This run uses the IHP SG13G2 PDK with a modified .lib file. The gates' delay, capacitance and power values were changed, so the results differ from those of the original IHP SG13G2. The other PDK files (.lef, .gds, wire RC) are unchanged.

===== config.mk =====
export PLATFORM = ihp-sg13g2
export DESIGN_NAME = des_decrypt_core
export DESIGN_NICKNAME = d
export VERILOG_FILES = /design/src/rtl/des_decrypt_core_pkg.sv /design/src/rtl/des_decrypt_core_f.sv /design/src/rtl/des_decrypt_core.sv
export SDC_FILE = /design/constraint.sdc
export NUM_CORES = 1
export LEC_CHECK = 0
export BUFFER_PORTS_ARGS = -buffer_cell sg13g2_buf_4
export CORE_UTILIZATION = 56
export DETAILED_ROUTE_END_ITERATION = 8
export GPL_ROUTABILITY_DRIVEN = 0
export LIB_FILES = /design/modified/sg13g2_stdcell_typ_1p20V_25C.lib
export PLACE_DENSITY = 0.87
export SYNTH_ARGS = -nofsm -noshare
export SYNTH_HDL_FRONTEND = slang
export SYNTH_SLANG_ARGS = --single-unit

===== constraint.sdc =====
create_clock -name clk -period 1.7 [get_ports clk]
set_input_delay 0.34 -clock clk [delete_from_list [all_inputs] [get_ports clk]]
set_output_delay 0.34 -clock clk [all_outputs]
set_load 0.05 [all_outputs]

===== src/rtl/des_decrypt_core_pkg.sv =====
// Shared DES constants (FIPS 46-3 tables), FSM encoding and table-driven
// permutation helpers used by the decrypt core and its round function.
package des_decrypt_core_pkg;

    typedef enum logic [1:0] {
        ST_IDLE = 2'd0,
        ST_RUN  = 2'd1,
        ST_DONE = 2'd2
    } state_t;

    // All tables use DES 1-based bit numbering; bit 1 is the MSB of the vector.
    localparam int IP_TBL [64] = '{
        58, 50, 42, 34, 26, 18, 10,  2, 60, 52, 44, 36, 28, 20, 12,  4,
        62, 54, 46, 38, 30, 22, 14,  6, 64, 56, 48, 40, 32, 24, 16,  8,
        57, 49, 41, 33, 25, 17,  9,  1, 59, 51, 43, 35, 27, 19, 11,  3,
        61, 53, 45, 37, 29, 21, 13,  5, 63, 55, 47, 39, 31, 23, 15,  7
    };

    localparam int FP_TBL [64] = '{
        40,  8, 48, 16, 56, 24, 64, 32, 39,  7, 47, 15, 55, 23, 63, 31,
        38,  6, 46, 14, 54, 22, 62, 30, 37,  5, 45, 13, 53, 21, 61, 29,
        36,  4, 44, 12, 52, 20, 60, 28, 35,  3, 43, 11, 51, 19, 59, 27,
        34,  2, 42, 10, 50, 18, 58, 26, 33,  1, 41,  9, 49, 17, 57, 25
    };

    localparam int E_TBL [48] = '{
        32,  1,  2,  3,  4,  5,  4,  5,  6,  7,  8,  9,
         8,  9, 10, 11, 12, 13, 12, 13, 14, 15, 16, 17,
        16, 17, 18, 19, 20, 21, 20, 21, 22, 23, 24, 25,
        24, 25, 26, 27, 28, 29, 28, 29, 30, 31, 32,  1
    };

    localparam int P_TBL [32] = '{
        16,  7, 20, 21, 29, 12, 28, 17,  1, 15, 23, 26,  5, 18, 31, 10,
         2,  8, 24, 14, 32, 27,  3,  9, 19, 13, 30,  6, 22, 11,  4, 25
    };

    localparam int PC1_TBL [56] = '{
        57, 49, 41, 33, 25, 17,  9,  1, 58, 50, 42, 34, 26, 18,
        10,  2, 59, 51, 43, 35, 27, 19, 11,  3, 60, 52, 44, 36,
        63, 55, 47, 39, 31, 23, 15,  7, 62, 54, 46, 38, 30, 22,
        14,  6, 61, 53, 45, 37, 29, 21, 13,  5, 28, 20, 12,  4
    };

    localparam int PC2_TBL [48] = '{
        14, 17, 11, 24,  1,  5,  3, 28, 15,  6, 21, 10,
        23, 19, 12,  4, 26,  8, 16,  7, 27, 20, 13,  2,
        41, 52, 31, 37, 47, 55, 30, 40, 51, 45, 33, 48,
        44, 49, 39, 56, 34, 53, 46, 42, 50, 36, 29, 32
    };

    // SHIFT[1..16] stored at index 0..15.
    localparam int SHIFT_TBL [16] = '{1, 1, 2, 2, 2, 2, 2, 2, 1, 2, 2, 2, 2, 2, 2, 1};

    // Each S-box is 64 nibbles, row-major (row*16 + col), entry 0 in the top nibble.
    localparam logic [255:0] SBOX_TBL [8] = '{
        256'hE4D12FB83A6C5907_0F74E2D1A6CB9538_41E8D62BFC973A50_FC8249175B3EA06D,
        256'hF18E6B34972DC05A_3D47F28EC01A69B5_0E7BA4D158C6932F_D8A13F42B67C05E9,
        256'hA09E63F51DC7B428_D709346A285ECBF1_D6498F30B12C5AE7_1AD069874FE3B52C,
        256'h7DE3069A1285BC4F_D8B56F03472C1AE9_A690CB7DF13E5284_3F06A1D8945BC72E,
        256'h2C417AB6853FD0E9_EB2C47D150FA3986_421BAD78F9C5630E_B8C71E2D6F09A453,
        256'hC1AF92680D34E75B_AF427C9561DE0B38_9EF528C3704A1DB6_432C95FABE17608D,
        256'h4B2EF08D3C975A61_D0B7491AE35C2F86_14BDC37EAF680592_6BD814A7950FE23C,
        256'hD2846FB1A93E50C7_1FD8A374C56B0E92_7B419CE206ADF358_21E74A8DFC90356B
    };

    function automatic logic [63:0] ip_perm(input logic [63:0] x);
        logic [63:0] y;
        for (int i = 0; i < 64; i++) y[6'(63 - i)] = x[6'(64 - IP_TBL[i])];
        return y;
    endfunction

    function automatic logic [63:0] fp_perm(input logic [63:0] x);
        logic [63:0] y;
        for (int i = 0; i < 64; i++) y[6'(63 - i)] = x[6'(64 - FP_TBL[i])];
        return y;
    endfunction

    function automatic logic [47:0] e_expand(input logic [31:0] x);
        logic [47:0] y;
        for (int i = 0; i < 48; i++) y[6'(47 - i)] = x[5'(32 - E_TBL[i])];
        return y;
    endfunction

    function automatic logic [31:0] p_perm(input logic [31:0] x);
        logic [31:0] y;
        for (int i = 0; i < 32; i++) y[5'(31 - i)] = x[5'(32 - P_TBL[i])];
        return y;
    endfunction

    function automatic logic [55:0] pc1_perm(input logic [63:0] x);
        logic [55:0] y;
        for (int i = 0; i < 56; i++) y[6'(55 - i)] = x[6'(64 - PC1_TBL[i])];
        return y;
    endfunction

    function automatic logic [47:0] pc2_perm(input logic [55:0] x);
        logic [47:0] y;
        for (int i = 0; i < 48; i++) y[6'(47 - i)] = x[6'(56 - PC2_TBL[i])];
        return y;
    endfunction

    // True when SHIFT[n] (n = 1..16) is a double rotation.
    function automatic logic shift_two(input logic [4:0] n);
        return SHIFT_TBL[4'(n - 5'd1)] == 2;
    endfunction

endpackage


===== src/rtl/des_decrypt_core_f.sv =====
// DES round function f(R, K) = P(S1..S8(E(R) xor K)), purely combinational,
// built from eight table-driven S-box instances.
module des_sbox
    import des_decrypt_core_pkg::*;
#(
    parameter int IDX = 0
) (
    input  logic [5:0] din,
    output logic [3:0] dout
);

    localparam logic [255:0] TBL = SBOX_TBL[IDX];

    // Outer bits select the row, inner four bits the column.
    logic [5:0] sel;

    assign sel  = {din[5], din[0], din[4:1]};
    assign dout = TBL[8'd255 - {sel, 2'b00} -: 4];

endmodule

module des_f
    import des_decrypt_core_pkg::*;
(
    input  logic [31:0] r,
    input  logic [47:0] k,
    output logic [31:0] f
);

    logic [47:0] x;
    logic [31:0] s;

    assign x = e_expand(r) ^ k;

    for (genvar i = 0; i < 8; i++) begin : g_sbox
        des_sbox #(.IDX(i)) u_sbox (
            .din  (x[47 - 6*i -: 6]),
            .dout (s[31 - 4*i -: 4])
        );
    end

    assign f = p_perm(s);

endmodule


===== src/rtl/des_decrypt_core.sv =====
// Iterative DES decryption: one Feistel round per clock, subkeys generated
// on the fly by rotating C/D right so round 1 uses K16.
module des_decrypt_core
    import des_decrypt_core_pkg::*;
(
    input  logic        clk,
    input  logic        rst_n,
    input  logic        in_valid,
    output logic        in_ready,
    input  logic [63:0] data_in,
    input  logic [63:0] key,
    output logic        out_valid,
    input  logic        out_ready,
    output logic [63:0] data_out,
    output logic        busy
);

    state_t      state, state_nxt;
    logic [4:0]  round;
    logic [31:0] l, r, f_out;
    logic [27:0] c, d;
    logic [47:0] subkey;
    logic [63:0] ip_in;
    logic [55:0] cd_init;
    logic        accept, handshake, last_round;

    assign accept     = in_valid & in_ready;
    assign handshake  = out_valid & out_ready;
    assign last_round = (round == 5'd16);
    assign ip_in      = ip_perm(data_in);
    assign cd_init    = pc1_perm(key);
    assign subkey     = pc2_perm({c, d});

    des_f u_f (
        .r (r),
        .k (subkey),
        .f (f_out)
    );

    // NOTE: sequential state uses non-blocking assignments so every register
    // samples pre-edge values regardless of process ordering.
    always_ff @(posedge clk or negedge rst_n) begin
        if (!rst_n) state <= ST_IDLE;
        else        state <= state_nxt;
    end

    // NOTE: every combinational output gets a default first, so no path
    // through the case leaves it unassigned and infers a latch.
    always_comb begin
        state_nxt = state;
        unique case (state)
            ST_IDLE: if (accept)     state_nxt = ST_RUN;
            ST_RUN:  if (last_round) state_nxt = ST_DONE;
            ST_DONE: if (handshake)  state_nxt = ST_IDLE;
            default:                 state_nxt = ST_IDLE;
        endcase
    end

    always_comb begin
        in_ready = 1'b0;
        busy     = 1'b0;
        unique case (state)
            ST_IDLE: in_ready = 1'b1;
            ST_RUN,
            ST_DONE: busy     = 1'b1;
            default: ;
        endcase
    end

    // NOTE: the datapath registers are reset too, so an aborted block leaves
    // no key or text material behind and data_out reads zero after reset.
    always_ff @(posedge clk or negedge rst_n) begin
        if (!rst_n) begin
            round     <= 5'd0;
            l         <= 32'h0;
            r         <= 32'h0;
            c         <= 28'h0;
            d         <= 28'h0;
            data_out  <= 64'h0;
            out_valid <= 1'b0;
        end else begin
            unique case (state)
                ST_IDLE: begin
                    if (accept) begin
                        l     <= ip_in[63:32];
                        r     <= ip_in[31:0];
                        c     <= cd_init[55:28];
                        d     <= cd_init[27:0];
                        round <= 5'd1;
                    end
                end
                ST_RUN: begin
                    l <= r;
                    r <= l ^ f_out;
                    if (!last_round) begin
                        round <= round + 5'd1;
                        // Undo the encryption-side left shift of round 17-r.
                        if (shift_two(5'd17 - round)) begin
                            c <= {c[1:0], c[27:2]};
                            d <= {d[1:0], d[27:2]};
                        end else begin
                            c <= {c[0], c[27:1]};
                            d <= {d[0], d[27:1]};
                        end
                    end
                end
                ST_DONE: begin
                    if (!out_valid) begin
                        data_out  <= fp_perm({r, l});
                        out_valid <= 1'b1;
                    end else if (out_ready) begin
                        out_valid <= 1'b0;
                    end
                end
                default: ;
            endcase
        end
    end

endmodule


===== ihp-sg13g2_excerpts/config.mk =====
# Excerpt of ihp-sg13g2/config.mk
# The design's config.mk overrides what is set with ?=.
export DONT_USE_CELLS += \
sg13g2_lgcp_1 \
sg13g2_sighold \
sg13g2_slgcp_1 \
sg13g2_dfrbp_2
export IO_PLACER_V ?= Metal2
export IO_PLACER_H ?= Metal3
export CORE_MARGIN ?= 17.5
export PLACE_DENSITY ?= 0.65
export MIN_ROUTING_LAYER    ?= Metal2
export MAX_ROUTING_LAYER    ?= Metal5

===== ihp-sg13g2_excerpts/tech.lef =====
# Excerpt of ihp-sg13g2/lef/sg13g2_tech.lef
LAYER Metal1
  TYPE ROUTING ;
  DIRECTION HORIZONTAL ;
  PITCH 0.42 ;
  WIDTH 0.16 ;
END Metal1
LAYER Metal2
  TYPE ROUTING ;
  DIRECTION VERTICAL ;
  PITCH 0.48 ;
  WIDTH 0.20 ;
END Metal2
LAYER Metal3
  TYPE ROUTING ;
  DIRECTION HORIZONTAL ;
  PITCH 0.42 ;
  WIDTH 0.20 ;
END Metal3
LAYER Metal4
  TYPE ROUTING ;
  DIRECTION VERTICAL ;
  PITCH 0.48 ;
  WIDTH 0.20 ;
END Metal4
LAYER Metal5
  TYPE ROUTING ;
  DIRECTION HORIZONTAL ;
  PITCH 0.42 ;
  WIDTH 0.20 ;
END Metal5
# Excerpt of ihp-sg13g2/lef/sg13g2_stdcell.lef
SITE CoreSite
  CLASS CORE ;
  SIZE 0.48 BY 3.78 ;
END CoreSite

===== ihp-sg13g2_excerpts/setRC.tcl =====
# Excerpt of ihp-sg13g2/setRC.tcl
# Resistance in kohm and capacitance in pF, per um of wire. Final timing uses extracted values instead.
set_layer_rc -layer Metal2 -resistance 2.53519E-03 -capacitance 1.69121E-04
set_layer_rc -layer Metal3 -resistance 1.54329E-03 -capacitance 1.82832E-04
set_layer_rc -layer Metal4 -resistance 6.31424E-04 -capacitance 1.66454E-04
set_layer_rc -layer Metal5 -resistance 6.84051E-04 -capacitance 8.57431E-05
set_wire_rc -signal -resistance 2.07259E-03 -capacitance 1.73072E-04
set_wire_rc -clock -resistance 2.48603E-03 -capacitance 1.44812E-04

===== ihp-sg13g2_excerpts/modified/cells.lib =====
/* modified .lib (not the original values) */
/* Excerpt of the modified library that the flow read. It holds, for a selection of cell families,
   the type with the most total area after synthesis of run 1. Some cells of the worst setup path
   after synthesis of run 1 are included. Delay tables are given for some arcs of that path, cut to
   the rows and columns near its slews and loads. Of an arc's conditions, only those that set its
   delay on the path are kept. Further tables are examples, with their first few index points only.
   Other cells, attributes and tables are omitted. */
/* /design/modified/sg13g2_stdcell_typ_1p20V_25C.lib (modified) */
library (sg13g2_stdcell_typ_1p20V_25C) {
  delay_model : table_lookup;
  capacitive_load_unit (1,pf);
  leakage_power_unit : "1pW";
  time_unit : "1ns";
  voltage_unit : "1V";
  input_threshold_pct_fall : 50;
  input_threshold_pct_rise : 50;
  nom_voltage : 1.2;
  output_threshold_pct_fall : 50;
  output_threshold_pct_rise : 50;
  slew_lower_threshold_pct_fall : 20;
  slew_lower_threshold_pct_rise : 20;
  slew_upper_threshold_pct_fall : 80;
  slew_upper_threshold_pct_rise : 80;
  power_lut_template (POWER_7x7ds1) {
    variable_1 : input_transition_time;
    variable_2 : total_output_net_capacitance;
  }
  lu_table_template (TIMING_DELAY_7x7ds1) {
    variable_1 : input_net_transition;
    variable_2 : total_output_net_capacitance;
  }
  power_lut_template (passive_POWER_7x1ds1) {
    variable_1 : input_transition_time;
  }
  cell (sg13g2_a21oi_1) {
    area : 9.072;
    cell_leakage_power : 168.281;
    pin (Y) {
      direction : "output";
      function : "!((A1*A2)+B1)";
      max_capacitance : 0.3;
    }
    pin (A1) {
      direction : "input";
      capacitance : 0.00220016;
    }
    pin (A2) {
      direction : "input";
      capacitance : 0.00222613;
    }
    pin (B1) {
      direction : "input";
      capacitance : 0.00210115;
    }
  }
  cell (sg13g2_a22oi_1) {
    area : 10.8486;
    pin (Y) {
      direction : "output";
      function : "!((A1*A2)+(B1*B2))";
      max_capacitance : 0.3;
      timing () {
        related_pin : "B1";
        timing_sense : negative_unate;
        timing_type : combinational;
        when : "(A1 * !A2)";
        cell_rise (TIMING_DELAY_7x7ds1) {
          index_1 ("0.0186, 0.0966");
          index_2 ("0.001, 0.0234");
          values ( \
            "0.0581524, 0.193071", \
            "0.0893455, 0.229732" \
          );
        }
      }
    }
    pin (A1) {
      direction : "input";
      capacitance : 0.00226564;
    }
    pin (A2) {
      direction : "input";
      capacitance : 0.00225985;
    }
    pin (B1) {
      direction : "input";
      capacitance : 0.00221765;
    }
    pin (B2) {
      direction : "input";
      capacitance : 0.00220123;
    }
  }
  cell (sg13g2_and2_1) {
    area : 9.072;
    cell_leakage_power : 339.897;
    pin (X) {
      direction : "output";
      function : "(A*B)";
      max_capacitance : 0.3;
      timing () {
        related_pin : "A";
        timing_sense : positive_unate;
        timing_type : combinational;
        cell_fall (TIMING_DELAY_7x7ds1) {
          index_1 ("0.0186, 0.0966, 0.174");
          index_2 ("0.001, 0.0234");
          values ( \
            "0.0603271, 0.120159", \
            "0.0962331, 0.157556", \
            "0.118613, 0.181651" \
          );
        }
      }
    }
    pin (A) {
      direction : "input";
      capacitance : 0.00203405;
    }
    pin (B) {
      direction : "input";
      capacitance : 0.0020289;
    }
  }
  cell (sg13g2_buf_1) {
    area : 7.2576;
    cell_leakage_power : 201.88;
    pin (X) {
      direction : "output";
      function : "A";
      max_capacitance : 0.3;
      timing () {
        related_pin : "A";
        timing_sense : positive_unate;
        timing_type : combinational;
        cell_fall (TIMING_DELAY_7x7ds1) {
          index_1 ("0.0186, 0.0966");
          index_2 ("0.001, 0.0234");
          values ( \
            "0.0411047, 0.084155", \
            "0.0666754, 0.110866" \
          );
        }
      }
      internal_power () {
        related_pin : "A";
        rise_power (POWER_7x7ds1) {
          index_1 ("0.0186, 0.0966");
          index_2 ("0.001, 0.0234, 0.039");
          values ( \
            "0.005943, 0.0063694, 0.00635845", \
            "0.00566077, 0.00601027, 0.00609015" \
          );
        }
      }
    }
    pin (A) {
      direction : "input";
      capacitance : 0.00208232;
    }
  }
  cell (sg13g2_dfrbpq_1) {
    area : 48.9888;
    cell_leakage_power : 1266.08;
    pin (Q) {
      direction : "output";
      function : "IQ";
      max_capacitance : 0.3;
      timing () {
        related_pin : "CLK";
        timing_sense : non_unate;
        timing_type : rising_edge;
        cell_fall (TIMING_DELAY_7x7ds1) {
          index_1 ("0.0186, 0.0966");
          index_2 ("0.001, 0.0234");
          values ( \
            "0.0971996, 0.131744", \
            "0.120893, 0.155517" \
          );
        }
      }
    }
    pin (CLK) {
      direction : "input";
      capacitance : 0.00252041;
      internal_power () {
        rise_power (passive_POWER_7x1ds1) {
          index_1 ("0.0186, 0.0966");
          values ( \
            "0.0152446, 0.0147115" \
          );
        }
      }
    }
    pin (D) {
      direction : "input";
      capacitance : 0.00129185;
    }
    pin (RESET_B) {
      direction : "input";
      capacitance : 0.00462886;
    }
    ff (IQ,IQN) {
      clear : "RESET_B'";
      clocked_on : "CLK";
      next_state : "D";
    }
  }
  cell (sg13g2_inv_1) {
    area : 5.4432;
    cell_leakage_power : 113.406;
    pin (Y) {
      direction : "output";
      function : "!(A)";
      max_capacitance : 0.3;
      timing () {
        related_pin : "A";
        timing_sense : negative_unate;
        timing_type : combinational;
        cell_rise (TIMING_DELAY_7x7ds1) {
          index_1 ("0.0186, 0.0966");
          index_2 ("0.001, 0.0234, 0.039");
          values ( \
            "0.0207703, 0.0857459, 0.129418", \
            "0.0402317, 0.128653, 0.174065" \
          );
        }
      }
    }
    pin (A) {
      direction : "input";
      capacitance : 0.00232263;
    }
  }
  cell (sg13g2_mux2_1) {
    area : 18.144;
    cell_leakage_power : 485.288;
    pin (X) {
      direction : "output";
      function : "(!S*A0)+(S*A1)";
      max_capacitance : 0.3;
      timing () {
        related_pin : "A0";
        timing_sense : positive_unate;
        timing_type : combinational;
        cell_rise (TIMING_DELAY_7x7ds1) {
          index_1 ("0.0186, 0.0966");
          index_2 ("0.001, 0.0234");
          values ( \
            "0.0800954, 0.151691", \
            "0.1161, 0.188033" \
          );
        }
      }
      internal_power () {
        related_pin : "S";
        rise_power (POWER_7x7ds1) {
          index_1 ("0.0186, 0.0966, 0.174");
          index_2 ("0.001, 0.0234");
          values ( \
            "0.00880447, 0.00917365", \
            "0.00871587, 0.00906633", \
            "0.0086856, 0.00896739" \
          );
        }
      }
    }
    pin (A0) {
      direction : "input";
      capacitance : 0.00305861;
    }
    pin (A1) {
      direction : "input";
      capacitance : 0.00317307;
    }
    pin (S) {
      direction : "input";
      capacitance : 0.00555534;
    }
  }
  cell (sg13g2_nand2_1) {
    area : 7.2576;
    pin (Y) {
      direction : "output";
      function : "!(A*B)";
      max_capacitance : 0.3;
      timing () {
        related_pin : "B";
        timing_sense : negative_unate;
        timing_type : combinational;
        cell_fall (TIMING_DELAY_7x7ds1) {
          index_1 ("0.3294, 0.6408, 1.263");
          index_2 ("0.001, 0.0234");
          values ( \
            "0.0757131, 0.203021", \
            "0.0957145, 0.268382", \
            "0.124137, 0.365021" \
          );
        }
      }
    }
    pin (A) {
      direction : "input";
      capacitance : 0.00236646;
    }
    pin (B) {
      direction : "input";
      capacitance : 0.00244206;
    }
  }
  cell (sg13g2_nand3_1) {
    area : 9.072;
    cell_leakage_power : 136.008;
    pin (Y) {
      direction : "output";
      function : "!(A*B*C)";
      max_capacitance : 0.3;
    }
    pin (A) {
      direction : "input";
      capacitance : 0.00236141;
    }
    pin (B) {
      direction : "input";
      capacitance : 0.00246778;
    }
    pin (C) {
      direction : "input";
      capacitance : 0.00244292;
    }
  }
  cell (sg13g2_nor2_1) {
    area : 7.2576;
    cell_leakage_power : 137.653;
    pin (Y) {
      direction : "output";
      function : "!(A+B)";
      max_capacitance : 0.3;
      timing () {
        related_pin : "B";
        timing_sense : negative_unate;
        timing_type : combinational;
        cell_rise (TIMING_DELAY_7x7ds1) {
          index_1 ("0.0186, 0.0966");
          index_2 ("0.039, 0.0648");
          values ( \
            "0.211541, 0.33307", \
            "0.240572, 0.36257" \
          );
        }
      }
    }
    pin (A) {
      direction : "input";
      capacitance : 0.00307109;
    }
    pin (B) {
      direction : "input";
      capacitance : 0.00294825;
    }
  }
  cell (sg13g2_o21ai_1) {
    area : 9.072;
    cell_leakage_power : 219.087;
    pin (Y) {
      direction : "output";
      function : "!((A1+A2)*B1)";
      max_capacitance : 0.3;
      timing () {
        related_pin : "B1";
        timing_sense : negative_unate;
        timing_type : combinational;
        when : "(!A1 * A2)";
        cell_fall (TIMING_DELAY_7x7ds1) {
          index_1 ("0.0186, 0.0966");
          index_2 ("0.001, 0.0234");
          values ( \
            "0.0290059, 0.11915", \
            "0.0487528, 0.15666" \
          );
        }
      }
    }
    pin (A1) {
      direction : "input";
      capacitance : 0.00262981;
    }
    pin (A2) {
      direction : "input";
      capacitance : 0.00260567;
    }
    pin (B1) {
      direction : "input";
      capacitance : 0.00250351;
    }
  }
  cell (sg13g2_or2_1) {
    area : 9.072;
    cell_leakage_power : 281.493;
    pin (X) {
      direction : "output";
      function : "(A+B)";
      max_capacitance : 0.3;
      timing () {
        related_pin : "A";
        timing_sense : positive_unate;
        timing_type : combinational;
        cell_rise (TIMING_DELAY_7x7ds1) {
          index_1 ("0.0186, 0.0966, 0.174");
          index_2 ("0.001, 0.0234");
          values ( \
            "0.0552394, 0.119894", \
            "0.0916598, 0.156827", \
            "0.115147, 0.181167" \
          );
        }
      }
    }
    pin (A) {
      direction : "input";
      capacitance : 0.00234531;
    }
    pin (B) {
      direction : "input";
      capacitance : 0.00218226;
    }
  }
  cell (sg13g2_tielo) {
    area : 7.2576;
    cell_leakage_power : 129.58;
    pin (L_LO) {
      direction : "output";
      function : "0";
    }
  }
  cell (sg13g2_xnor2_1) {
    area : 14.5152;
    cell_leakage_power : 377.848;
    pin (Y) {
      direction : "output";
      function : "!(A^B)";
      max_capacitance : 0.3;
      timing () {
        related_pin : "A";
        timing_sense : non_unate;
        timing_type : combinational;
        cell_rise (TIMING_DELAY_7x7ds1) {
          index_1 ("0.0186, 0.0966, 0.174");
          index_2 ("0.001, 0.0234, 0.039");
          values ( \
            "0.0543961, 0.186415, 0.276347", \
            "0.0819378, 0.218583, 0.308879", \
            "0.0990472, 0.246367, 0.337443" \
          );
        }
      }
    }
    pin (A) {
      direction : "input";
      capacitance : 0.00449743;
    }
    pin (B) {
      direction : "input";
      capacitance : 0.00407065;
    }
  }
}

Results with the modified .lib:
# Yosys cells after proc, flatten, opt, wreduce, memory -nomap -nowiden

Memories as Yosys holds them, arrays and structs flattened.
Cells that the tools add are included.

Bitwise operators: 6
Order comparisons: 1
Equal/unequal tests: 8
Reduce and logical (&&, ||, !) cells: 7
Muxes and demuxes: 20
Shift-type cells: 4
$add $sub $neg: 7

Operator list:

| cell                                                                          | number |
|---|---|
| 259-bit by 9-bit indexed part select with 3-bit output (first input constant) | 2 |
| 259-bit by 9-bit indexed part select with 2-bit output (first input constant) | 1 |
| 259-bit by 9-bit indexed part select with 4-bit output (first input constant) | 1 |
| 32-bit 2-to-1 mux                                                             | 4 |
| 28-bit 2-to-1 mux                                                             | 3 |
| 32-bit case mux with 2 select lines                                           | 1 |
| 28-bit case mux with 2 select lines                                           | 1 |
| 32-bit by 3-bit == test with 1-bit output (second input constant)             | 1 |
| 8-bit subtractor (first input constant)                                       | 4 |
| 32-bit bitwise XOR                                                            | 1 |
| 24-bit bitwise XOR                                                            | 1 |
| 5-bit 2-to-1 mux                                                              | 2 |
| 5-bit case mux with 2 select lines                                            | 1 |
| 2-bit != test (second input constant)                                         | 4 |
| 2-bit 2-to-1 mux                                                              | 3 |
| 2-bit case mux with 3 select lines                                            | 1 |
| 3-bit AND reduction                                                           | 2 |
| 5-bit by 1-bit adder with 5-bit output (second input constant)                | 1 |
| 5-bit == test (second input constant)                                         | 1 |
| 5-bit greater-or-equal comparator (second input constant)                     | 1 |
| 4-bit NOT with 5-bit output                                                   | 1 |
| 1-bit 2-to-1 mux                                                              | 4 |
| 2-bit AND reduction                                                           | 2 |
| 1-bit by 4-bit subtractor with 4-bit output (first input constant)            | 1 |
| other kinds (8)                                                               | 9 |

Input port bits: 132
Output and inout bits: 67
Memories kept: 1
Register bits after elaboration: 116
ROM bits: 512
Word-level logic and storage cells: 61

Memories:

| name             | depth | width | rd ports | clocked after memory_dff | wr ports | line                        | source |
|---|---|---|---|---|---|---|---|
| (name not given) | 16    | 32    | 1        | 0                        | 0        | des_decrypt_core_pkg.sv:105 | `return SHIFT_TBL[4'(n - 5'd1)] == 2;` |

# Longest topological paths before layout

Gate-level depths: netlist of run 1.

Word-level depth: 10
Mapped depth: 10
Depth with buffers taken out: 7

# Modules after synthesis

A second synthesis of run 1 with hierarchy kept.

Cells, all modules: 1193
Area total of the unflattened synthesis: 18289.7 µm²

Modules (own cells, without submodules):

| module                          | cells each | times used | area an instance (µm²) | sequential area each (µm²) |
|---|---|---|---|---|
| des_decrypt_core                | 709        | 1          | 13246.9                | 7054.4 |
| des_sbox (u_f.g_sbox[6].u_sbox) | 120        | 1          | 1220.7                 | 0.0 |
| des_sbox (u_f.g_sbox[5].u_sbox) | 108        | 1          | 1180.9                 | 0.0 |
| des_sbox (u_f.g_sbox[7].u_sbox) | 103        | 1          | 1102.9                 | 0.0 |
| des_sbox (u_f.g_sbox[4].u_sbox) | 105        | 1          | 1030.3                 | 0.0 |
| des_f                           | 48         | 1          | 508.0                  | 0.0 |

# Worst setup path before layout of run 1

Ideal clock, no wire load.

Path type: register to register
From: reg state[0]
To: reg d[10]
Required time: 1.623 ns
Cell stages (with the launch flop): 10
Period minus slack after synthesis: 1.070 ns
Buffers on the path: 4
Setup slack: 0.630 ns
Library setup time: 0.077 ns
Arrival: 0.993 ns
Cell sequence: dfrbpq_1 -> buf_1 -> nor2_1 -> nand2_1 -> buf_1 -> and2_1 -> buf_1 -> buf_1 -> a22oi_1 -> o21ai_1

Cells in the longest elaborated chain, start to end: 5
Elaborated cells between the ends (all ways): 9
Classes of those cells: 3 x eq/ne; 2 x mux; 1 x bitwise; 3 x reduce/logical

RTL lines:

| what                          | line                    | source |
|---|---|---|
| from (decl)                   | des_decrypt_core.sv:18  | `state_t state, state_nxt;` |
| from (signal assigned)        | des_decrypt_core.sv:44  | `else state <= state_nxt;` |
| 2-bit zero test               | des_decrypt_core.sv:62  | `unique case (state)` |
| 1-bit 2-to-1 mux              | des_decrypt_core.sv:62  |  |
| via in_ready                  | des_decrypt_core.sv:9   | `output logic in_ready,` |
| 1-bit bitwise AND             | des_decrypt_core.sv:27  | `assign accept = in_valid & in_ready;` |
| 2-bit != test (no line)       | n/a                     |  |
| 3-bit AND reduction (no line) | n/a                     |  |
| to (signal assigned)          | des_decrypt_core.sv:88  | `d <= cd_init[27:0];` |
| to (signal assigned)          | des_decrypt_core.sv:100 | `d <= {d[1:0], d[27:2]};` |
| to (signal assigned)          | des_decrypt_core.sv:103 | `d <= {d[0], d[27:1]};` |
| to (decl)                     | des_decrypt_core.sv:21  | `logic [27:0] c, d;` |

The timed path passes the listed nets, and every way through them passes these cells.
A chain may end at the register's enable or synchronous reset.

# Worst setup path after layout of run 1

From: reg d[16]
To: reg r[3]

Cells in the longest elaborated chain, start to end: 5

RTL lines:

| what                                                   | line                     | source |
|---|---|---|
| 24-bit bitwise XOR                                     | des_decrypt_core_f.sv:33 | `assign x = e_expand(r) ^ k;` |
| 8-bit subtractor                                       | des_decrypt_core_f.sv:18 | `assign dout = TBL[8'd255 - {sel, 2'b00} -: 4];` |
| 259-bit by 9-bit indexed part select with 3-bit output | des_decrypt_core_f.sv:18 |  |
| 32-bit bitwise XOR                                     | des_decrypt_core.sv:94   | `r <= l ^ f_out;` |
| 32-bit case mux with 2 select lines                    | des_decrypt_core.sv:82   | `unique case (state)` |
| to (signal assigned)                                   | des_decrypt_core.sv:86   | `r <= ip_in[31:0];` |
| to (signal assigned)                                   | des_decrypt_core.sv:94   |  |
| to (decl)                                              | des_decrypt_core.sv:20   | `logic [31:0] l, r, f_out;` |

Every way passes these cells.

# Use of the excerpt's cells after synthesis of run 1

Cells by type:

| cell type        | number | area (µm²) |
|---|---|---|
| dfrbpq_1         | 92     | 4507.0 |
| mux2_1           | 41     | 743.9 |
| buf_1            | 83     | 602.4 |
| o21ai_1          | 51     | 462.7 |
| xnor2_1          | 27     | 391.9 |
| a21oi_1          | 40     | 362.9 |
| a22oi_1          | 33     | 358.0 |
| nor2_1           | 37     | 268.5 |
| and2_1           | 28     | 254.0 |
| nand3_1          | 28     | 254.0 |
| inv_1            | 23     | 125.2 |
| nand2_1          | 17     | 123.4 |
| or2_1            | 3      | 27.2 |
| tielo            | 1      | 7.3 |
| other types (19) | 85     | 1150.3 |
| all cells        | 589    | 9638.7 |

# Worst setup path after synthesis of run 1, arc by arc

Ideal clock, no wire load.

Path type: register to register
Launch clock arrival: 0.0000 ns

Arc by arc:

| cell type | arc      | edge in and out | input slew (ns) | load (pF) | arc delay (ns) | arrival at the output (ns) |
|---|---|---|---|---|---|---|
| dfrbpq_1  | CLK -> Q | rise -> fall    | 0.0000          | 0.0021    | 0.0932         | 0.0932 |
| buf_1     | A -> X   | fall -> fall    | 0.0110          | 0.0211    | 0.0772         | 0.1704 |
| nor2_1    | B -> Y   | fall -> rise    | 0.0570          | 0.0546    | 0.2995         | 0.4699 |
| nand2_1   | B -> Y   | rise -> fall    | 0.3756          | 0.0021    | 0.0850         | 0.5549 |
| buf_1     | A -> X   | fall -> fall    | 0.0553          | 0.0208    | 0.0916         | 0.6465 |
| and2_1    | A -> X   | fall -> fall    | 0.0565          | 0.0021    | 0.0806         | 0.7271 |
| buf_1     | A -> X   | fall -> fall    | 0.0204          | 0.0086    | 0.0563         | 0.7834 |
| buf_1     | A -> X   | fall -> fall    | 0.0284          | 0.0212    | 0.0832         | 0.8666 |
| a22oi_1   | B1 -> Y  | fall -> rise    | 0.0573          | 0.0026    | 0.0833         | 0.9499 |
| o21ai_1   | B1 -> Y  | rise -> fall    | 0.0688          | 0.0013    | 0.0431         | 0.9930 |

Arrival: 0.9930 ns
Required time: 1.6226 ns
Setup slack: 0.6296 ns

Results with the modified .lib:
==> impl_results.md, run 1 <==
* Post-route ant nets at 0
* Top cell type's share of synthesized area at 46.8%
* Post-synth top area cell: dfrbpq_1
* Initial cell density of the core at 57.5%
* Maximum clock path buffer count at 2
* Max-cap violations at 0
* Clock skew at 0.00305 ns
* Synthesized flop and latch total at 92
* Post-CTS setup buffer count at 0
* Status: finished with violations
* Worst Tran Pin Value at 0.305 ns
* CTS buffer count at 17
* CP max-delay cell: xnor2_1
* Avg WL per Cell at 27.5 um
* Well Taps at 0
* Cell chain of the critical path: xnor2_1 > buf_1 > mux2_1 > a221oi_1 > a21oi_1 > a221oi_1 > xnor2_1 > o21ai_1
* Fin crit share at 81.4%
* Die ar. at 27600 um^2
* FP Rows at 34
* Clock Root Buffer: buf_4
* First-pass GRT wire length at 29200 um
* Largest stage delay on the critical path at 0.21 ns
* Gate Count Post-Synth at 589
* Synthesized cell area at 9640 um^2
* Main area contributors after synthesis: dfrbpq_1 47%, mux2_1 7.7%, buf_1 6.2%
* Crit end category: flop
* Yosys Warn Count at 1
* Fin area at 10700 um^2
* Total track usage at 9.01%
* Power Dens Cells at 1170 nW/um^2
* Minimum clock period at 1.38 ns
* Core Box Area at 16800 um^2
* Post-DP HPWL at 14600 um
* CTS tree: done
* Failing checks: max-fanout violations
* GR Overflow Total at 0
* Vias in the first global route at 4347
* CP startpoint kind: flop
* # resized after CTS at 0
* Worst hold path type: reg -> reg
* Max-fanout violation count at 1
* Relative slew slack at 87.8%
* Syn Area/Cell at 16.4 um^2
* IO Count at 199
* Synth unique cells at 33
* Ratio of cells with drive above 1 in the final layout at 11.8%
* CP max FO at 7
* Routed WL at 18500 um
* DR DRC count at 0
* Die width at 166 um
* Sequential area share after synthesis at 46.8%
* CTS Sinks at 92
* Worst Path Arrival at 1.55 ns
* Area growth syn-to-layout at 11.3%
* Buffers added on ports at 50
* Setup CP Type: reg -> reg
* Final Hold Vio Count at 0
* Largest net degree at the start of global routing at 17
* Clock-pin slew on the worst setup and hold paths at 0.03 ns
* Worst endpoint required time at 1.86 ns
* CP bufs+invs at 1
* Total Power at 12.6 mW
* Final core utilization at 63.9%
* # setup viols final at 0
* Leakage power total at 985 nW
* Iteration-0 DRC Markers at 415
* Worst path top cell family by delay: compound AO/OA/AOI/OAI gates
* Post-CTS Hold Fix Bufs at 0
* Antenna violations before repair at 0
* Vias after detailed routing at 4441
* Inserted Diodes at 0
* Nets at 801
* Final Max Tran Viols at 0
* Synth Flop Type: dfrbpq_1
* Die Y at 166 um
* Worst IR Drop VDD at 17.6 mV
* Setup_tns at 0 ns
* DRT Pass-1 Iters at 5
* Clock latency on the worst-skew pair at 0.24 ns
* Dpl cell area at 10300 um^2
* Highest clock rate at 723 MHz
* RSZ-0062 raised after global routing: false
* Filler Cell Count at 794
* Post-DR vias/cell at 6.62
* # H-tree levels at 4
[state kept, by name, indices dropped and copies added, names as in the netlist]
name and flops:
out_valid 1, d 28, r 20, data_out 16
l 20, state 2, round 5
[worst paths after layout]
path | start | end | slack (ns) | cells past startpoint
worst max-delay path | d[16] | r[3] | 0.32 | 8
worst min-delay path | d[15] | d[15] | 0.20 | 2
worst max register to register | d[16] | r[3] | 0.32 | 8
worst min register to register | d[15] | d[15] | 0.20 | 2
max in group asynchronous | rst_n | round[2] | 1.00 | 4
min in group asynchronous | rst_n | l[22] | 0.24 | 1
[area by class of cell]
type | instances | area, um^2 | area share (%)
inverter | 23 | 125 | 1.17
multi-input combinational | 378 | 4160 | 38.8
timing repair buffer | 109 | 1160 | 10.8
tie | 48 | 348 | 3.25
sequential | 92 | 4510 | 42.0
clock buffer | 21 | 428 | 3.99
[Yosys cell counts, types with 13 or more instances]
cell type / n
a21oi_1: 40
a221oi_1: 13
a22oi_1: 33
and2_1: 28
buf_1: 83
dfrbpq_1: 92
inv_1: 23
mux2_1: 41
nand2_1: 17
nand3_1: 28
nor2_1: 37
nor3_1: 13
o21ai_1: 51
xnor2_1: 27
xor2_1: 17
[through the flow]
step | hold slack, ns | instances | worst slack, ns
2_1_floorplan | 0.180 | 636 | 0.630
3_3_place_gp | 0.192 | 650 | 0.400
3_5_place_dp | 0.193 | 650 | 0.367
4_1_cts | 0.198 | 671 | 0.365
5_1_grt | 0.219 | 671 | 0.232
6_report | 0.197 | 671 | 0.316
[cells in the final DEF (no fill, tap or decap)]
| cell | count |
|---|---|
| a21o_1 | 4 |
| a21oi_1 | 40 |
| a21oi_2 | 1 |
| a221oi_1 | 13 |
| a22oi_1 | 33 |
| and2_1 | 28 |
| and3_1 | 1 |
| and4_1 | 1 |
| and4_2 | 1 |
| buf_1 | 56 |
| buf_2 | 7 |
| buf_4 | 51 |
| buf_8 | 16 |
| dfrbpq_1 | 92 |
| inv_1 | 23 |
| mux2_1 | 41 |
| mux2_2 | 2 |
| nand2_1 | 17 |
| nand2_2 | 1 |
| nand2b_1 | 3 |
| nand3_1 | 28 |
| nand4_1 | 7 |
| nor2_1 | 37 |
| nor2b_1 | 3 |
| nor3_1 | 13 |
| nor4_1 | 5 |
| o21ai_1 | 51 |
| or2_1 | 3 |
| or3_1 | 1 |
| tielo | 48 |
| xnor2_1 | 27 |
| xor2_1 | 17 |
[worst register-to-register path, stage delays in order (launching register included)]
cell and delay (ns):
dfrbpq_1 0.16, xnor2_1 0.21, buf_1 0.15, mux2_1 0.18, a221oi_1 0.14, a21oi_1 0.10, a221oi_1 0.15, xnor2_1 0.14
o21ai_1 0.07
[routing by layer]
layer,wire length [um],track usage (%)
Metal3,7720,12.9
Metal5,14,0
Metal2,9730,24.1
Metal4,1010,0.507
[cells by family (layout without fill, tap and decap cells)]
logic type             count (synthesis)  after routing  synth area share, %
other                                  1             48               0.0753
AO/OA/AOI/OAI                        142            142                 14.9
flip-flops                            92             92                 46.8
buffers and inverters                118            153                 10.0
AND/OR/NAND/NOR                      149            149                 13.5
XOR/XNOR                              44             44                 6.63
multiplexers                          43             43                 8.13
[power breakdown]
| part | internal, mW | switching (mW) |
|---|---|---|
| logic | 2.27 | 2.67 |
| registers | 5.83 | 0.547 |
| clock network | 0.778 | 0.497 |
Power figures use the tool's default switching activity.
==> run 2, diff against run 1 <==
CORE_UTILIZATION = 52   (was 56)
PLACE_DENSITY = 0.81   (was 0.87)
clock period = 1.4 ns   (was 1.7 ns; I/O delays follow)
Results with the modified .lib:
==> run 2 against run 1 <==
The flow still finishes with violations (max-fanout violations); worst setup slack lost 0.16 ns; non-clock buffer count up 11; sequential share of layout area is 0.39 points lower; sequential power is 21% higher; wire length is 0.60% lower; final area increased by 0.95%; first-iteration DRC count fell by 39%; combinational power grew 23%; largest cell class unchanged; highest routed layer unchanged.
==> impl_results.md, run 2 (synthesis gave the netlist of run 1 again) <==
* Status: finished with violations
* Failing checks: max-fanout violations
* Post-DP HPWL at 14500 um (-1.1%)
* Internal Power at 10.9 mW (+22%)
* Iteration-0 DRC Markers at 254 (-39%)
* Fin crit share at 89.2% (+7.8 points)
* Worst endpoint required time at 1.56 ns (-0.30 ns)
* First-pass GRT wire length at 28900 um (-0.94%)
* Highest clock rate at 801 MHz (+11%)
* Max-cap violations at 0 (unchanged)
* Die width at 171 um (+3.0%)
* DRT Pass-1 Iters at 4 (-1)
* DR DRC count at 0 (unchanged)
* Final Max Tran Viols at 0 (unchanged)
* Cell chain of the critical path: xor2_1 > buf_1 > nor3_1 > a221oi_1 > a21oi_1 > a221oi_1 > xnor2_1 > o21ai_1
* Clock power frac at 10.0% (about the same)
* Area growth syn-to-layout at 12.3%
* Leakage power total at 1120 nW (+13%)
* Maximum clock path buffer count at 2 (unchanged)
* Max FFs per register at 28 (unchanged)
* Minimum clock period at 1.25 ns (-0.135 ns)
* Post-CTS Hold Fix Bufs at 0 (unchanged)
* # H-tree levels at 4 (unchanged)
* Inserted Diodes at 0 (unchanged)
* Worst Path Arrival at 1.41 ns (-0.14 ns)
* CTS buffer count at 17 (unchanged)
* Sequential Power Share at 50.2% (-0.4 points)
* CP max-delay cell: xor2_1
* Routed WL at 18400 um (-0.60%)
* Setup CP Type: reg -> reg
* Die Y at 171 um (+3.0%)
* Setup_tns at 0 ns (unchanged)
* Vias in the first global route at 4410 (+1.4%)
* Number of placed instances, taps included at 656 (+0.92%)
* Worst hold path type: in -> async
* Largest net degree at the start of global routing at 17 (unchanged)
* Nets at 812 (+1.4%)
* Post-route ant nets at 0 (unchanged)
* Gate power share at 39.7% (+0.5 points)
* # setup viols final at 0 (unchanged)
* CP startpoint kind: flop
* Clock Root Buffer: buf_4
* Total track usage at 8.53% (-0.48 points)
* CP dominant cell by count: a221oi_1
* Most common cell after layout, fill and taps aside: dfrbpq_1
* CP max FO at 6 (-1)
* Sw power at 4.49 mW (+21%)
* Switching Fraction at 29.3% (-0.23 points)
* Worst path top cell family by delay: compound AO/OA/AOI/OAI gates
* Relative slew slack at 83.7% (-4.2 points)
* Well Taps at 0 (unchanged)
* Ratio of cells with drive above 1 in the final layout at 12.5% (+0.69 points)
* Worst Tran Pin Value at 0.409 ns (+0.104 ns)
* Top reg by flops: d
* FP Rows at 35 (+2.9%)
* RSZ-0062 raised after global routing: false
* CP bufs+invs at 1 (unchanged)
* Clock skew at 0.00277 ns (-0.000278 ns)
* IO Count at 199 (unchanged)
* Largest stage delay on the critical path at 0.24 ns (+0.03 ns)
* Initial cell density of the core at 53.6% (-3.8 points)
* Worst IR Drop VDD at 75.5 mV (+330%)
* Max-fanout violation count at 1 (unchanged)
* GR Overflow Total at 0 (unchanged)
* Most frequent cells in the layout: 92 x dfrbpq_1, 61 x buf_1, 53 x buf_4
* CTS tree: done
* Post-DR vias/cell at 6.46 (-2.4%)
* Non-filler cells, final at 682 (+1.6%)
* Antenna violations before repair at 0 (unchanged)
* Avg WL per Cell at 26.9 um (-2.2%)
* Die ar. at 29300 um^2 (+6.1%)
* Clock latency on the worst-skew pair at 0.24 ns (about the same)
* Buffers added on ports at 50 (unchanged)
* Final Hold Vio Count at 0 (unchanged)
* Core Box Area at 18000 um^2 (+7.1%)
* Crit end category: flop
* Top Registers: d (28), l (20), r (20)
* Clock-pin slew on the worst setup and hold paths at 0.03 ns (about the same)
* Power Dens Cells at 1420 nW/um^2 (+21%)
* Vias after detailed routing at 4404 (-0.83%)
* CTS Sinks at 92 (unchanged)
[run 2: changes by cell type in the layout (fill, tap and decap cells not counted)]
| cell | before | now |
|---|---|---|
| buf_1 | 56 | 61 |
| buf_2 | 7 | 11 |
| buf_4 | 51 | 53 |
[run 2: repair_timing]
item / CTS / global route
setup buffers: 0 / 5
endpoints found under the setup margin: 0 / 1
resized for setup: 0 / 0
[run 2: stage by stage]
stage	power [mW]	cell area, um^2	util, %	hold slack [ns]	setup slack [ns]
after floorplan	12.3	9980	-	0.180	0.330
after global placement	13.4	10400	57.7	0.194	0.212
after detailed placement	13.7	10400	57.7	0.200	0.151
after CTS	15.3	10800	60.1	0.168	0.137
after global routing	16.2	10800	60.3	0.155	0.0525
final	15.4	10800	60.3	0.180	0.152
[run 2: worst paths after layout]
check | startpoint | end | slack (ns) | depth (start not counted)
setup / recovery | r[7] | r[3] | 0.15 | 8
hold / removal | rst_n | r[22] | 0.18 | 1
setup reg to reg | r[7] | r[3] | 0.15 | 8
hold reg to reg | out_valid | out_valid | 0.21 | 2
max in group asynchronous | rst_n | round[0] | 0.86 | 3
min in group clk | data_in[27] | r[12] | 0.19 | 3
[run 2: power by group through the flow]
stage               sequential, mW  combinational (mW)  clock (mW)
finish                        7.72                6.10        1.54
global route                  7.84                6.66        1.66
CTS                           7.73                6.01        1.57
detailed placement            7.77                5.95           0
global placement              7.72                5.65           0
floorplan                     7.80                4.52           0
[run 2: area by class of cell]
cell class / count / area, um^2
fillers: 924 / 7140
inverters: 23 / 125
tie cells: 48 / 348
clock buffers: 21 / 428
flip-flops and latches: 92 / 4510
repair buffers: 120 / 1260
multi-input cells: 378 / 4160
[run 2: routing by layer]
| metal | vias to the layer above | wire length, um | GRT usage [%] |
|---|---|---|---|
| Metal1 | 2211 | - | - |
| Metal3 | 168 | 7890 | 13.0 |
| Metal2 | 2021 | 9400 | 21.9 |
| Metal4 | 4 | 1030 | 0.155 |
| Metal5 | - | 35 | 0 |
==> run 3, diff against run 2 <==
CAP_MARGIN = 10   (was unset)
CORE_ASPECT_RATIO = 1.75   (was unset)
Results with the modified .lib:
==> run 3 against run 2 <==
The flow still finishes with violations (max-fanout violations); clock skew is 0.0042 ns higher; critical path depth is 1 lower; hold slack better by 0.020 ns; critical path type unchanged.
==> impl_results.md, run 3 (synthesis gave the netlist of run 1 again) <==
* Status: finished with violations
* Failing checks: max-fanout violations
* Reg-to-reg slack, setup at 0.10 ns (-0.05 ns)
* Top reg by flops: d
* Max-cap violations at 0 (unchanged)
* CP startpoint kind: flop
* Core Box Area at 18200 um^2 (+1.1%)
* Clock Root Buffer: buf_8
* Nets at 822 (+1.2%)
* CP max-delay cell: xnor2_1
* Max FFs per register at 28 (unchanged)
* Final Max Tran Viols at 0 (unchanged)
* DRT Pass-1 Iters at 5 (+1)
* Post-DP HPWL at 15100 um (+4.2%)
* Iteration-0 DRC Markers at 438 (+72%)
* CTS tree: done
* FP Rows at 47 (+34%)
* Leakage power total at 1110 nW (-0.21%)
* GR Overflow Total at 0 (unchanged)
* Top Registers: d (28), l (20), r (20)
* First-pass GRT wire length at 29800 um (+3.0%)
* Power Dens Cells at 1470 nW/um^2 (+3.5%)
* Post-DR vias/cell at 6.69 (+3.5%)
* Worst Tran Pin Value at 0.350 ns (-0.0591 ns)
* Die Y at 215 um (+26%)
* RSZ-0062 raised after global routing: false
* Largest net degree at the start of global routing at 17 (unchanged)
* IO Count at 199 (unchanged)
* # setup viols final at 0 (unchanged)
* Worst endpoint required time at 1.53 ns (-0.03 ns)
* Setup_tns at 0 ns (unchanged)
* Maximum clock path buffer count at 2 (unchanged)
* Final Hold Vio Count at 0 (unchanged)
* CTS buffer count at 17 (unchanged)
* WHS at 0.200 ns (+0.0204 ns)
* Well Taps at 0 (unchanged)
* Largest stage delay on the critical path at 0.27 ns (+0.03 ns)
* Most common cell after layout, fill and taps aside: dfrbpq_1
* Antenna violations before repair at 0 (unchanged)
* Max-fanout violation count at 1 (unchanged)
* CTS Sinks at 92 (unchanged)
* # H-tree levels at 4 (unchanged)
* Worst Path Arrival at 1.43 ns (+0.02 ns)
* Final core utilization at 61.9% (+1.6 points)
* Area growth syn-to-layout at 16.6%
* Ratio of cells with drive above 1 in the final layout at 11.6% (-0.90 points)
* Clock-pin slew on the worst setup and hold paths at 0.02 ns (about the same)
* Crit end category: flop
* Post-route ant nets at 0 (unchanged)
* Vias after detailed routing at 4627 (+5.1%)
* Routed WL at 19300 um (+4.9%)
* Most frequent cells in the layout: 92 x dfrbpq_1, 76 x buf_1, 51 x o21ai_1
* Minimum clock period at 1.30 ns (+0.0488 ns)
* Vias in the first global route at 4340 (-1.6%)
* Initial cell density of the core at 53.1% (-0.57 points)
* Buffers added on ports at 50 (unchanged)
* Die ar. at 29700 um^2 (+1.3%)
* Setup CP Type: reg -> reg
* Avg WL per Cell at 27.8 um (+3.3%)
* Worst IR Drop VDD at 11.7 mV (-85%)
* DR DRC count at 0 (unchanged)
* Clock latency on the worst-skew pair at 0.21 ns (-0.03 ns)
* Total track usage at 8.94% (+0.41 points)
* Inserted Diodes at 0 (unchanged)
* Cell chain of the critical path: xnor2_1 > xnor2_1 > a22oi_1 > nand3_1 > a221oi_1 > xnor2_1 > o21ai_1
* Die width at 138 um (-19%)
* CP max FO at 8 (+2)
* Relative slew slack at 86.0% (+2.4 points)
* Worst hold path type: reg -> reg
* Fin crit share at 92.7% (+3.5 points)
* Clock skew at 0.00702 ns (+0.00424 ns)
* Highest clock rate at 771 MHz (-3.8%)
* CP dominant cell by count: xnor2_1
[run 3: cell count changes in the layout (fill, tap and decap cells not counted), sizes merged]
cell	delta
buf	+10
[run 3: critical path, delay by kind of cell (launching register included)]
family	cells	cell delay [ns]
xor gates and xnor gates	3	0.57
AOI/OAI and AO/OA	3	0.40
and+or+nand+nor	1	0.11
DFF	1	0.15
[run 3: final timing paths]
| check | start | depth (start not counted) | end |
|---|---|---|---|
| worst max-delay path | d[5] | 7 | r[3] |
| worst min-delay path | d[2] | 2 | d[2] |
| worst max register to register | d[5] | 7 | r[3] |
| worst min register to register | d[2] | 2 | d[2] |
| max in group asynchronous | rst_n | 4 | d[17] |
| min in group asynchronous | rst_n | 1 | l[22] |
[run 3: cell type report]
type	instances	area, um^2
fillers	905	6930
flip-flops and latches	92	4510
multi-input cells	378	4160
repair buffers	130	1310
clock buffers	21	786
tie cells	48	348
inverters	23	125
[run 3: stage by stage]
| stage | power (mW) | setup slack (ns) | cell area [um^2] | cells |
|---|---|---|---|---|
| 6_report | 16.5 | 0.103 | 11200 | 692 |
| 5_1_grt | 17.3 | 0.00423 | 11200 | 692 |
| 4_1_cts | 16.3 | 0.0869 | 11200 | 681 |
| 3_5_place_dp | 13.7 | 0.0948 | 10400 | 660 |
| 3_3_place_gp | 13.4 | 0.160 | 10400 | 660 |
| 2_1_floorplan | 12.3 | 0.330 | 9980 | 636 |
[run 3: timing repair]
action | in CTS | in global routing
setup endpoints to repair | 0 | 2
gates resized for setup | 0 | 0
hold buffers | 0 | 0
setup buffers | 0 | 11
[run 3: report_power, final]
part | switching [mW] | total (mW) | internal, mW
Clock | 0.730 | 2.55 | 1.82
Combinational | 3.35 | 6.23 | 2.88
Sequential | 0.649 | 7.73 | 7.08
Total | 4.73 | 16.5 | 11.8
[run 3: routing by layer]
metal,track usage [%],routed length [um],share of wire (%)
Metal3,11.4,7400,38
Metal2,25.7,10400,54
Metal4,0.799,1510,7.8
Metal5,0,0,0
